<file path="config.mk">
export PLATFORM = asap7
export DESIGN_NAME = issue_queue
export DESIGN_NICKNAME = d
export VERILOG_FILES = /design/src/rtl/issue_queue_pkg.sv /design/src/rtl/issue_queue_hazard.sv /design/src/rtl/issue_queue.sv
export SDC_FILE = /design/constraint.sdc
export NUM_CORES = 1
export LEC_CHECK = 0
export ABC_AREA = 1
export BUFFER_PORTS_ARGS = -buffer_cell BUFx2_ASAP7_75t_R
export CAP_MARGIN = 20
export CORE_MARGIN = 1.2
export CORE_UTILIZATION = 40
export CORNER = WC
export CTS_CLUSTER_DIAMETER = 10
export CTS_CLUSTER_SIZE = 16
export DETAILED_ROUTE_END_ITERATION = 7
export PLACE_DENSITY = 0.72
export SYNTH_ARGS = -nofsm -noshare
export SYNTH_HDL_FRONTEND = slang
export SYNTH_SLANG_ARGS = --single-unit
export TNS_END_PERCENT = 1
</file>
<file path="constraint.sdc">
# times in ps, capacitances in fF
create_clock -name clk -period 1120 [get_ports clk]
set_input_delay 224 -clock clk [delete_from_list [all_inputs] [get_ports clk]]
set_output_delay 224 -clock clk [all_outputs]
set_load 0.5 [all_outputs]
</file>
<file path="src/rtl/issue_queue_pkg.sv">
// Shared definitions for the issue queue: packed entry layout, uop type and
// exception encodings, plus a helper that recognises bubble entries.
package issue_queue_pkg;

    localparam int UOP_W  = 8;
    localparam int REG_W  = 5;
    localparam int IMM_W  = 32;
    localparam int EXC_W  = 7;
    localparam int ADDR_W = 32;

    // Entry layout, LSB first: uop, rj, rk, rd, imm, exception, badv, pc, pc_next
    localparam int UOP_LSB     = 0;
    localparam int RJ_LSB      = UOP_LSB + UOP_W;
    localparam int RK_LSB      = RJ_LSB + REG_W;
    localparam int RD_LSB      = RK_LSB + REG_W;
    localparam int IMM_LSB     = RD_LSB + REG_W;
    localparam int EXC_LSB     = IMM_LSB + IMM_W;
    localparam int BADV_LSB    = EXC_LSB + EXC_W;
    localparam int PC_LSB      = BADV_LSB + ADDR_W;
    localparam int PC_NEXT_LSB = PC_LSB + ADDR_W;
    localparam int ENTRY_W     = PC_NEXT_LSB + ADDR_W;

    localparam int UOP_TYPE_LSB  = 4;
    localparam int UOP_TYPE_MSB  = 7;
    localparam int ITYPE_IDX_ALU = 4;

    localparam logic [EXC_W-1:0] EXP_INT = 7'h40;

    function automatic logic isBubble(input logic [ENTRY_W-1:0] e);
        return (e[UOP_TYPE_MSB:UOP_TYPE_LSB] == '0) && (e[EXC_LSB +: EXC_W] == '0);
    endfunction

endpackage

</file>
<file path="src/rtl/issue_queue_hazard.sv">
// Decides whether the entry behind the head may dual-issue alongside the head.
module issue_queue_hazard
    import issue_queue_pkg::*;
(
    input  logic [REG_W-1:0] headRd_i,
    input  logic [EXC_W-1:0] headExc_i,
    input  logic [REG_W-1:0] nextRj_i,
    input  logic [REG_W-1:0] nextRk_i,
    input  logic [EXC_W-1:0] nextExc_i,
    input  logic             nextAlu_i,
    output logic             pairOk_o
);

    // r0 is never a real producer, so a head writing r0 creates no dependence
    logic noRaw;
    assign noRaw = (headRd_i == '0) || ((headRd_i != nextRj_i) && (headRd_i != nextRk_i));

    assign pairOk_o = nextAlu_i && (headExc_i == '0) && (nextExc_i == '0) && noRaw;

endmodule

</file>
<file path="src/rtl/issue_queue.sv">
// Circular in-order issue queue: accepts up to two decoded instructions per
// cycle and issues up to two to the execute units, oldest first.
module issue_queue
    import issue_queue_pkg::*;
#(
    parameter int DEPTH   = 4,
    parameter int ENTRY_W = issue_queue_pkg::ENTRY_W
) (
    input  logic                         clk,
    input  logic                         rst,
    input  logic                         flush,
    input  logic [ENTRY_W-1:0]           in_entry0,
    input  logic [ENTRY_W-1:0]           in_entry1,
    input  logic                         has_interrupt,
    output logic [1:0]                   num_read,
    input  logic                         eu0_ready,
    input  logic                         eu1_ready,
    output logic                         eu0_en,
    output logic                         eu1_en,
    output logic [ENTRY_W-1:0]           eu0_entry,
    output logic [ENTRY_W-1:0]           eu1_entry,
    output logic [$clog2(DEPTH+1)-1:0]   occupancy
);

    localparam int PTR_W = $clog2(DEPTH);
    localparam int OCC_W = $clog2(DEPTH + 1);

    logic [ENTRY_W-1:0] mem_q [DEPTH];
    logic [PTR_W-1:0]   head_q, head_d, tail_q, tail_d;
    logic [OCC_W-1:0]   occ_q, occ_d;
    logic [PTR_W-1:0]   headNext, tailNext;
    logic               pairOk;
    logic [1:0]         issued, enqCnt;
    logic [OCC_W:0]     freeAfter;
    logic               keep0, keep1;
    logic [ENTRY_W-1:0] wrData0, wrData1;

    assign headNext  = head_q + PTR_W'(1);
    assign tailNext  = tail_q + PTR_W'(1);
    assign eu0_entry = mem_q[head_q];
    assign eu1_entry = mem_q[headNext];
    assign occupancy = occ_q;

    issue_queue_hazard uHazard (
        .headRd_i  (eu0_entry[RD_LSB +: REG_W]),
        .headExc_i (eu0_entry[EXC_LSB +: EXC_W]),
        .nextRj_i  (eu1_entry[RJ_LSB +: REG_W]),
        .nextRk_i  (eu1_entry[RK_LSB +: REG_W]),
        .nextExc_i (eu1_entry[EXC_LSB +: EXC_W]),
        .nextAlu_i (eu1_entry[ITYPE_IDX_ALU]),
        .pairOk_o  (pairOk)
    );

    assign eu0_en = (occ_q != '0) && eu0_ready && !flush;
    assign eu1_en = eu0_en && (occ_q >= OCC_W'(2)) && eu1_ready && pairOk;
    assign issued = {1'b0, eu0_en} + {1'b0, eu1_en};

    // Slots freed by this cycle's issue are already available to upstream
    assign freeAfter = (OCC_W+1)'(DEPTH) - {1'b0, occ_q} + (OCC_W+1)'(issued);

    always_comb begin
        if (rst) begin
            num_read = 2'b11;
        end else if (flush) begin
            num_read = 2'b00;
        end else if (freeAfter >= (OCC_W+1)'(2)) begin
            num_read = 2'b11;
        end else if (freeAfter == (OCC_W+1)'(1)) begin
            num_read = 2'b01;
        end else begin
            num_read = 2'b00;
        end
    end

    assign keep0  = num_read[0] && !isBubble(in_entry0);
    assign keep1  = num_read[1] && !isBubble(in_entry1);
    assign enqCnt = {1'b0, keep0} + {1'b0, keep1};

    // Bubbles are squeezed out, so the first kept entry always lands at tail
    // and is the one that carries a pending interrupt
    always_comb begin
        wrData0 = keep0 ? in_entry0 : in_entry1;
        wrData1 = in_entry1;
        if (has_interrupt) begin
            wrData0[EXC_LSB +: EXC_W] = EXP_INT;
        end
    end

    always_comb begin
        head_d = head_q + PTR_W'(issued);
        tail_d = tail_q + PTR_W'(enqCnt);
        occ_d  = occ_q - OCC_W'(issued) + OCC_W'(enqCnt);
        if (flush) begin
            head_d = '0;
            tail_d = '0;
            occ_d  = '0;
        end
    end

    always_ff @(posedge clk or posedge rst) begin
        if (rst) begin
            head_q <= '0;
            tail_q <= '0;
            occ_q  <= '0;
        end else begin
            head_q <= head_d;
            tail_q <= tail_d;
            occ_q  <= occ_d;
        end
    end

    always_ff @(posedge clk) begin
        if (enqCnt != 2'd0) begin
            mem_q[tail_q] <= wrData0;
        end
        if (enqCnt == 2'd2) begin
            mem_q[tailNext] <= wrData1;
        end
    end

endmodule

</file>
==> results.toml, run 1 <==
[route]
wire_per_inst_um = 3.307
firstDrtPassIters = 4
viasPerCell = 8.688
drtIter0Drc = 1017
num_vias = 53950
drt-total-wl_um = 20540
ant_nets = 0
remaining_drc_errors = 0

[place]
place_hpwl_um = 13880
post-place-ws_ps = -20.27
place_congestion = 0.5974
io_buffers = 644

[power]
clkPwrFrac_pct = 11.7
combPwrFrac_pct = 55.8
power_per_cell_area_nw_per_um2 = 5630
p_leak_nw = 7586
intPower_mw = 2.333
vdd.ir_drop.worst_mv = 1.918
switchingPower_mw = 1.611
p_sw_share_pct = 40.77
power_frac_seq_pct = 32.6

[yosys]
synth_compound_area_share_pct = 41.09
synth_cell_types = 42
synthCells = 5422
synth-xor-area-share_pct = 0.3750
synthSimpleGateAreaFrac_pct = 20.48
avgSynthCellArea_um2 = 0.1183
synth_comb_area_leader = "compound AO/OA/AOI/OAI gates"
ys_async_sr_fraction_pct = 1.095
synth-seq-area-share_pct = 29.14
yosys_warnings = 1
synthAdderAreaFrac_pct = 0.09546
syn_area_um2 = 641.5
synth-main-ff-cell = "DFFHQNx1"
synth_seq_cells = 639

[floorplanning]
die_h_um = 42.45
dieArea_um2 = 1802
core_um2 = 1586
ios = 645
initial_utilization_pct = 40.45
rows = 147
die_x_um = 42.45

[sta]
slew_violations = 0
finalCritPeriodShare_pct = 97.82
worstMarginPinSlew_ps = 269.1
rsz0062_at_grt = "yes"
hold_viol = 0
finClkSkew_ps = 23.27
slew_headroom_pct = 15.92
hold_slack_ps = 79.96
fmax_ghz = 0.9128
fin_ws_ps = 24.47
tns_ps = 0
finalSetupViolCount = 0
fin_crit_ps = 1096

[clocking]
clk_latency_ps = 154
cts_tree = "done"
clk_path_buf_depth = 3
htreeDepth = 2
clock_sinks = 639
clkTransAtPathRegs_ps = 21
hold_buffers = 0
numCtsBuffers = 49
cts_root_buf = "BUFx8"

[grt]
grt_pass1_wl_um = 29470
grt_pass1_vias = 48050
gr-usage-all-layers_pct = 13.17
grt_max_degree = 74
grt-ovfl-total = 0

[critical_path]
max_stage_delay_ps = 108
arrival_ps = 872
cp.required_ps = 896
critPathCaptureType = "output port"
path_class = "reg2out"
cp_common_cell = "OAI21x1"
worstSetupStartpointType = "flip-flop"
crit_path_max_fanout = 13
crit_family = "compound AO/OA/AOI/OAI gates"
cp_num_buf_inv = 3
crit_path_cell_trace = "BUFx5 -> XNOR2x2 -> OAI21x1 -> NAND2x1 -> XOR2x2 -> NOR2x1 -> NAND3x1 -> AOI21x1 -> BUFx3 -> NOR3x1 -> OAI21x1 -> OAI21x1 -> OAI21x1 -> BUFx3"
crit_slowest_cell = "XNOR2x2"

[worst_hold_path]
timing.hold.worst.class = "reg2reg"

[layout]
fin_util_pct = 44.25
final_nets = 6152
antenna_cells = 0
synthToLayoutAreaGrowth_pct = 9.396
final_common_cell = "AO21x1"
n_fill_cell = 7728
register_area_um2 = 186.9
drive_above_1_share_pct = 25.18
multi_input_area_um2 = 398.4
layout_common_cells = "AO21x1, BUFx2, DFFHQNx1"

[run]
cap_violations = 0

[status]
status = "completed"
worst paths after layout:
check | slack, ps | depth (start not counted) | startpoint | to
max | 24 | 14 | head_q[0] | num_read[1]
min | 80 | 1 | mem_q[0][32] | mem_q[0][32]
max reg2reg | 34 | 22 | head_q[0] | mem_q[1][95]
min reg2reg | 80 | 1 | mem_q[0][32] | mem_q[0][32]
max in group asynchronous | 967 | 2 | rst | tail_q[1]
min in group asynchronous | 109 | 2 | rst | occupancy[0]
registers in the layout, summed over array words and instances (netlist names):
signal and cells:
occupancy 3, tail_q 2, mem_q 632, head_q 2
routing by layer:
metal / vias to the layer above / GRT usage [%] / wire length, µm
M2: 29370 / 29.62 / 6754
M6: 2 / 0.08561 / 17
M5: 12 / 2.808 / 755
M7: - / 0 / 0
M3: 4662 / 27.32 / 9953
M4: 624 / 4.092 / 3054
M1: 19280 / - / -
power groups by stage:
| stage | registers (mW) | logic [mW] | clock network, mW |
|---|---|---|---|
| after global routing | 1.30 | 2.31 | 0.479 |
| after floorplan | 1.27 | 1.73 | 0 |
| after CTS | 1.28 | 2.19 | 0.461 |
| after detailed placement | 1.30 | 2.18 | 0 |
| final | 1.29 | 2.20 | 0.461 |
| after global placement | 1.30 | 2.16 | 0 |
cell usage after synthesis (all sizes together), types with 10 or more instances:
cell	instances	share of area (%)
OA21	141	2.2
BUF	483	5.9
AO221	23	0.52
AOI221	98	3.1
AOI211	16	0.44
OR3	126	1.7
NOR2	596	8.2
AO21	934	13
XOR2	13	0.33
OA211	101	1.8
OA22	152	3.5
NAND2	567	7.8
NAND3	16	0.40
OAI21	462	8.4
AND2	136	1.9
AOI21	424	7.7
NOR3	11	0.28
INV	429	3.0
AO32	17	0.31
AOI22	10	0.23
DFFHQN	632	29
logic make-up after synthesis:
| group | Yosys count |
|---|---|
| AO/OA/AOI/OAI | 2382 |
| AND/OR/NAND/NOR | 1470 |
| buffers and inverters | 912 |
| flip-flops | 639 |
| XOR/XNOR | 15 |
| adder cells (fa/ha/maj) | 3 |
| other | 1 |
stage by stage:
step | std cells | power (mW) | instance area, µm²
final | 6209 | 3.951 | 701.8
after global placement | 6132 | 3.458 | 680.3
after global routing | 6209 | 4.089 | 701.8
after floorplan | 5428 | 2.995 | 641.8
after detailed placement | 6132 | 3.486 | 680.3
after CTS | 6198 | 3.937 | 699.3
cell type report:
cell class	count	area share [%]
Timing Repair inverter	1	0.01247
Tap cell	368	1.529
Clock inverter	7	0.2431
Timing Repair Buffer	830	9.567
Tie cell	7	0.04363
Inverter	429	2.821
Clock buffer	58	2.371
Multi-Input combinational cell	3870	56.77
Sequential cell	639	26.64
repair_timing:
item | 4_1_cts | 5_1_grt
setup buffers | 0 | 11
resized for setup | 16 | 47
hold endpoints to repair | 0 | 0
gates cloned | 1 | 0
pin swaps | 0 | 5
setup endpoints to repair | 427 | 658
(Power assumes the default switching activity.)
==> run 2, diff against run 1 <==
==> constraint.sdc (replaced) <==
# times in ps, capacitances in fF
create_clock -name clk -period 1120 [get_ports clk]
set_input_delay 112 -clock clk [delete_from_list [all_inputs] [get_ports clk]]
set_output_delay 112 -clock clk [all_outputs]
set_load 0.5 [all_outputs]
==> results.toml, run 2 (synthesized netlist as in run 1, its figures left out) <==
[status]
status = "completed"

[layout]
final_nets = 6316
largest_reg_flops = 632
register_area_um2 = 186.9
antenna_cells = 0
drive_above_1_share_pct = 27.09
layout_common_cells = "AO21x1, BUFx2, DFFHQNx1"
fin_util_pct = 44.93
design_area_um2 = 712.6
final_common_cell = "AO21x1"
synthToLayoutAreaGrowth_pct = 11.08
n_fill_cell = 7711
top_register = "mem_q"
multi_input_area_um2 = 398.0

[clocking]
cts_tree = "done"
clock_sinks = 639
numCtsBuffers = 49
clkTransAtPathRegs_ps = 22
clk_latency_ps = 155
clk_path_buf_depth = 3
htreeDepth = 2
cts_root_buf = "BUFx8"

[power]
clkPwrFrac_pct = 11.4
intPower_mw = 2.328
switchingPower_mw = 1.610
p_leak_nw = 7693
p_sw_share_pct = 40.80
power_per_cell_area_nw_per_um2 = 5538
power_frac_seq_pct = 32.6
vdd.ir_drop.worst_mv = 1.999
combPwrFrac_pct = 56.0

[floorplanning]
initial_utilization_pct = 40.45
dieArea_um2 = 1802
die_x_um = 42.45
core_um2 = 1586
rows = 147
die_h_um = 42.45
ios = 645

[place]
io_buffers = 644
place_congestion = 0.6063
placed_area_um2 = 681.5
place_hpwl_um = 13910

[sta]
finalCritPeriodShare_pct = 97.78
rsz0062_at_grt = "yes"
hold_viol = 0
worstMarginPinSlew_ps = 282.6
hold_slack_ps = 20.38
finalSetupViolCount = 0
slew_headroom_pct = 11.69
fin_crit_ps = 1095
slew_violations = 0
finClkSkew_ps = 20.86
fmax_ghz = 0.9132

[critical_path]
cp.required_ps = 1238
cp_common_cell = "NAND2x1"
critPathCaptureType = "flip-flop"
max_stage_delay_ps = 95
crit_path_cell_trace = "BUFx3 -> CKINVDCx16 -> NAND2x1 -> BUFx5 -> CKINVDCx8 -> NAND2x1 -> AND3x1 -> NAND2x1 -> NOR3x1 -> NAND3x1 -> OAI21x1 -> INVx1 -> AO21x1 -> OAI21x1 -> NOR2x2 -> NAND2x1 -> AND2x2 -> BUFx6f -> NAND2x1 -> NAND2x1"
crit_path_max_fanout = 60
worstSetupStartpointType = "flip-flop"
arrival_ps = 1213
r2r_setup_slack_ps = 25
crit_slowest_cell = "DFFASRHQNx1"
path_class = "reg2reg"

[route]
dr_wl_m3_um = 10030
highest_layer = "M5"
viasPerCell = 8.564
remaining_drc_errors = 0
num_vias = 54550
drt-total-wl_um = 20400
m2_length_um = 6773
ant_nets = 0
dr_wl_m4_um = 2947
drtIter0Drc = 1113
wire_per_inst_um = 3.202
firstDrtPassIters = 4

[grt]
grt-ovfl-total = 0
grt_max_degree = 88
grt_pass1_vias = 48150
gr-usage-all-layers_pct = 13.05
grt_pass1_wl_um = 29310

[worst_hold_path]
timing.hold.worst.class = "in2reg"

[run]
cap_violations = 0
## run 2: cell types whose count changed in the layout (fill, tap and decap cells not counted), moves of 2 or more
cell	delta
BUFx3	-7
NAND2x1	+2
BUFx5	+12
BUFx12f	-4
NAND3x1	+2
NAND3x2	-2
BUFx2	+159
NAND2x2	-2
## run 2: power by group through the flow
stage	registers, mW	logic [mW]	clock network (mW)
3_5_place_dp	1.30	2.19	0
6_report	1.29	2.21	0.452
4_1_cts	1.28	2.20	0.451
3_3_place_gp	1.30	2.17	0
2_1_floorplan	1.27	1.73	0
5_1_grt	1.30	2.32	0.469
## run 2: area by class of cell
class                      instances  area share [%]
sequential                       639           26.23
multi-input combinational       3870           55.85
inverter                         429           2.791
clock inverter                     9          0.2721
clock buffer                      53           2.220
timing repair buffer             995           11.08
tap                              368           1.506
tie                                7         0.04297
## run 2: worst paths after layout
kind	startpoint	end	cells past startpoint
max reg2reg	head_q[1]	mem_q[2][125]	20
min in group asynchronous	rst	head_q[1]	3
max	head_q[1]	mem_q[2][125]	20
min reg2reg	mem_q[0][92]	mem_q[0][92]	1
max in group asynchronous	rst	tail_q[0]	3
min	in_entry1[0]	mem_q[0][0]	4
## run 2: per-layer routing
layer	up-vias	GRT usage (%)
M2	29790	29.67
M6	0	0
M5	0	2.462
M3	4532	27.40
M7	-	0
M1	19610	-
M4	619	3.632
## run 2: stage by stage
stage / setup TNS [ps] / instances / worst slack [ps] / total power, mW
after floorplan: 0 / 5428 / 81.40 / 2.995
after global placement: -33.86 / 6138 / -8.160 / 3.464
after detailed placement: -109.6 / 6138 / -12.11 / 3.488
after CTS: 0 / 6360 / 0.4048 / 3.936
after global routing: -273.5 / 6370 / -9.847 / 4.086
final: 0 / 6370 / 24.89 / 3.946
## run 2: timing repair
item	4_1_cts	5_1_grt
pin swaps	0	4
gates resized for setup	5	28
hold buffers	160	0
gates cloned	0	1
setup buffers	0	9
endpoints found under the hold margin	304	0
endpoints found under the setup margin	96	631
## run 2: critical path: cells and delay by family (launching register included)
kind	cells	cell delay, ps
flops	1	95
simple gates	11	438
buf+inv	6	290
compound gates	3	158
==> run 3, diff against run 2 <==
- clock period: 1120 -> 1170 ps (I/O delays scaled with it)
==> results.toml, run 3 (synthesized netlist as in run 1, its figures left out) <==
[status]
status = "completed"

[place]
io_buffers = 644
place_congestion = 0.5914
place_hpwl_um = 13810
placed_area_um2 = 680.2

[clocking]
numCtsBuffers = 48
clk_latency_ps = 153
htreeDepth = 2
clock_sinks = 639
cts_tree = "done"
cts_root_buf = "BUFx8"
clk_path_buf_depth = 3
clkTransAtPathRegs_ps = 23

[route]
viasPerCell = 8.582
drtIter0Drc = 916
dr_wl_m4_um = 2983
dr_wl_m3_um = 9929
ant_nets = 0
drt-total-wl_um = 20340
m2_length_um = 6741
firstDrtPassIters = 4
num_vias = 54340
wire_per_inst_um = 3.213
remaining_drc_errors = 0

[critical_path]
crit_family = "buffers and inverters"
cp_common_cell = "OAI21x1"
max_stage_delay_ps = 97
cp_num_buf_inv = 6
critPathCaptureType = "flip-flop"
crit_path_cell_trace = "BUFx2 -> CKINVDCx16 -> BUFx5 -> AOI211x1 -> OAI21x1 -> NOR3x1 -> NAND3x1 -> OAI21x1 -> AND2x4 -> INVx2 -> AOI21x1 -> OAI21x1 -> BUFx8 -> BUFx12f -> NOR2x1 -> AO21x1 -> OA22x2 -> NAND2x1"
cp.required_ps = 1285
worstSetupStartpointType = "flip-flop"
crit_slowest_cell = "DFFASRHQNx1"
path_class = "reg2reg"
arrival_ps = 1266
crit_path_max_fanout = 59

[floorplanning]
core_um2 = 1586
ios = 645
die_x_um = 42.45
rows = 147
initial_utilization_pct = 40.45
die_h_um = 42.45
dieArea_um2 = 1802

[sta]
fin_crit_ps = 1151
finalSetupViolCount = 0
slew_violations = 0
finClkSkew_ps = 20.20
hold_viol = 0
finalCritPeriodShare_pct = 98.36
hold_slack_ps = 10.54
fmax_ghz = 0.8690
tns_ps = 0
slew_headroom_pct = 7.312
rsz0062_at_grt = "no"
worstMarginPinSlew_ps = 296.6

[run]
cap_violations = 0

[layout]
final_common_cell = "AO21x1"
largest_reg_flops = 632
design_area_um2 = 709.1
top_register = "mem_q"
final_nets = 6277
antenna_cells = 0
synthToLayoutAreaGrowth_pct = 10.53
drive_above_1_share_pct = 26.63
layout_common_cells = "AO21x1, BUFx2, DFFHQNx1"

[worst_hold_path]
timing.hold.worst.class = "in2reg"

[grt]
grt_max_degree = 79
grt-ovfl-total = 0
gr-usage-all-layers_pct = 13.02
grt_pass1_wl_um = 29200
grt_pass1_vias = 47790

[power]
p_leak_nw = 7659
vdd.ir_drop.worst_mv = 1.759
power_per_cell_area_nw_per_um2 = 5312
## run 3: changes by cell type in the layout (fill, tap and decap cells not counted), sizes merged
cell,before,now
CKINVDC,6,4
BUF,1048,1013
INV,432,431
## run 3: final timing paths
| kind | to | start | depth (start not counted) | slack, ps |
|---|---|---|---|---|
| setup reg to reg | mem_q[2][76] | head_q[1] | 18 | 19 |
| setup / recovery | mem_q[2][76] | head_q[1] | 18 | 19 |
| max in group asynchronous | occupancy[2] | rst | 3 | 1086 |
| hold reg to reg | mem_q[0][45] | mem_q[0][45] | 1 | 79 |
| min in group asynchronous | head_q[1] | rst | 3 | 37 |
| hold / removal | mem_q[0][91] | in_entry1[91] | 3 | 11 |
## run 3: per-layer routing
layer  track usage, %  share of wire, %
M7                  0                 0
M6                  0             0.044
M5              2.560               3.3
M4              3.493                15
M3              27.21                49
M2              29.78                33
## run 3: area by class of cell
class / count / area [µm²]
inverter: 429 / 19.68
clock buffer: 56 / 15.80
clock inverter: 6 / 1.414
tap: 368 / 10.73
sequential: 639 / 186.9
fill: 7749 / 877.0
multi-input combinational: 3870 / 398.0
timing repair buffer: 957 / 76.18
tie: 7 / 0.3062
## run 3: worst register-to-register path, stage delays in order (launching register included)
cell and delay, ps:
DFFASRHQNx1 97, BUFx2 66, CKINVDCx16 30, BUFx5 92, AOI211x1 88, OAI21x1 42, NOR3x1 36, NAND3x1 47
OAI21x1 44, AND2x4 45, INVx2 16, AOI21x1 23, OAI21x1 60, BUFx8 84, BUFx12f 134, NOR2x1 89
AO21x1 55, OA22x2 47, NAND2x1 21
## run 3: where the power goes
group	total (mW)	internal, mW	switching, mW
logic	2.11	0.971	1.13
registers	1.23	1.02	0.207
clock network	0.426	0.228	0.198
total	3.77	2.22	1.54
## run 3: stage by stage
| stage | power (mW) | utilization (%) | setup WS, ps | instances |
|---|---|---|---|---|
| 6_report | 3.767 | 44.71 | 19.20 | 6332 |
| 5_1_grt | 3.897 | 44.71 | 1.554 | 6332 |
| 4_1_cts | 3.757 | 44.65 | 48.79 | 6328 |
| 3_5_place_dp | 3.336 | 42.89 | 61.11 | 6119 |
| 3_3_place_gp | 3.313 | 42.89 | 70.90 | 6119 |
| 2_1_floorplan | 2.868 | - | 131.4 | 5428 |
## run 3: what timing repair did
item	4_1_cts	5_1_grt
endpoints found under the setup margin	0	100
hold buffers	147	3
endpoints found under the hold margin	254	3
setup buffers	0	0
gates resized for setup	0	9
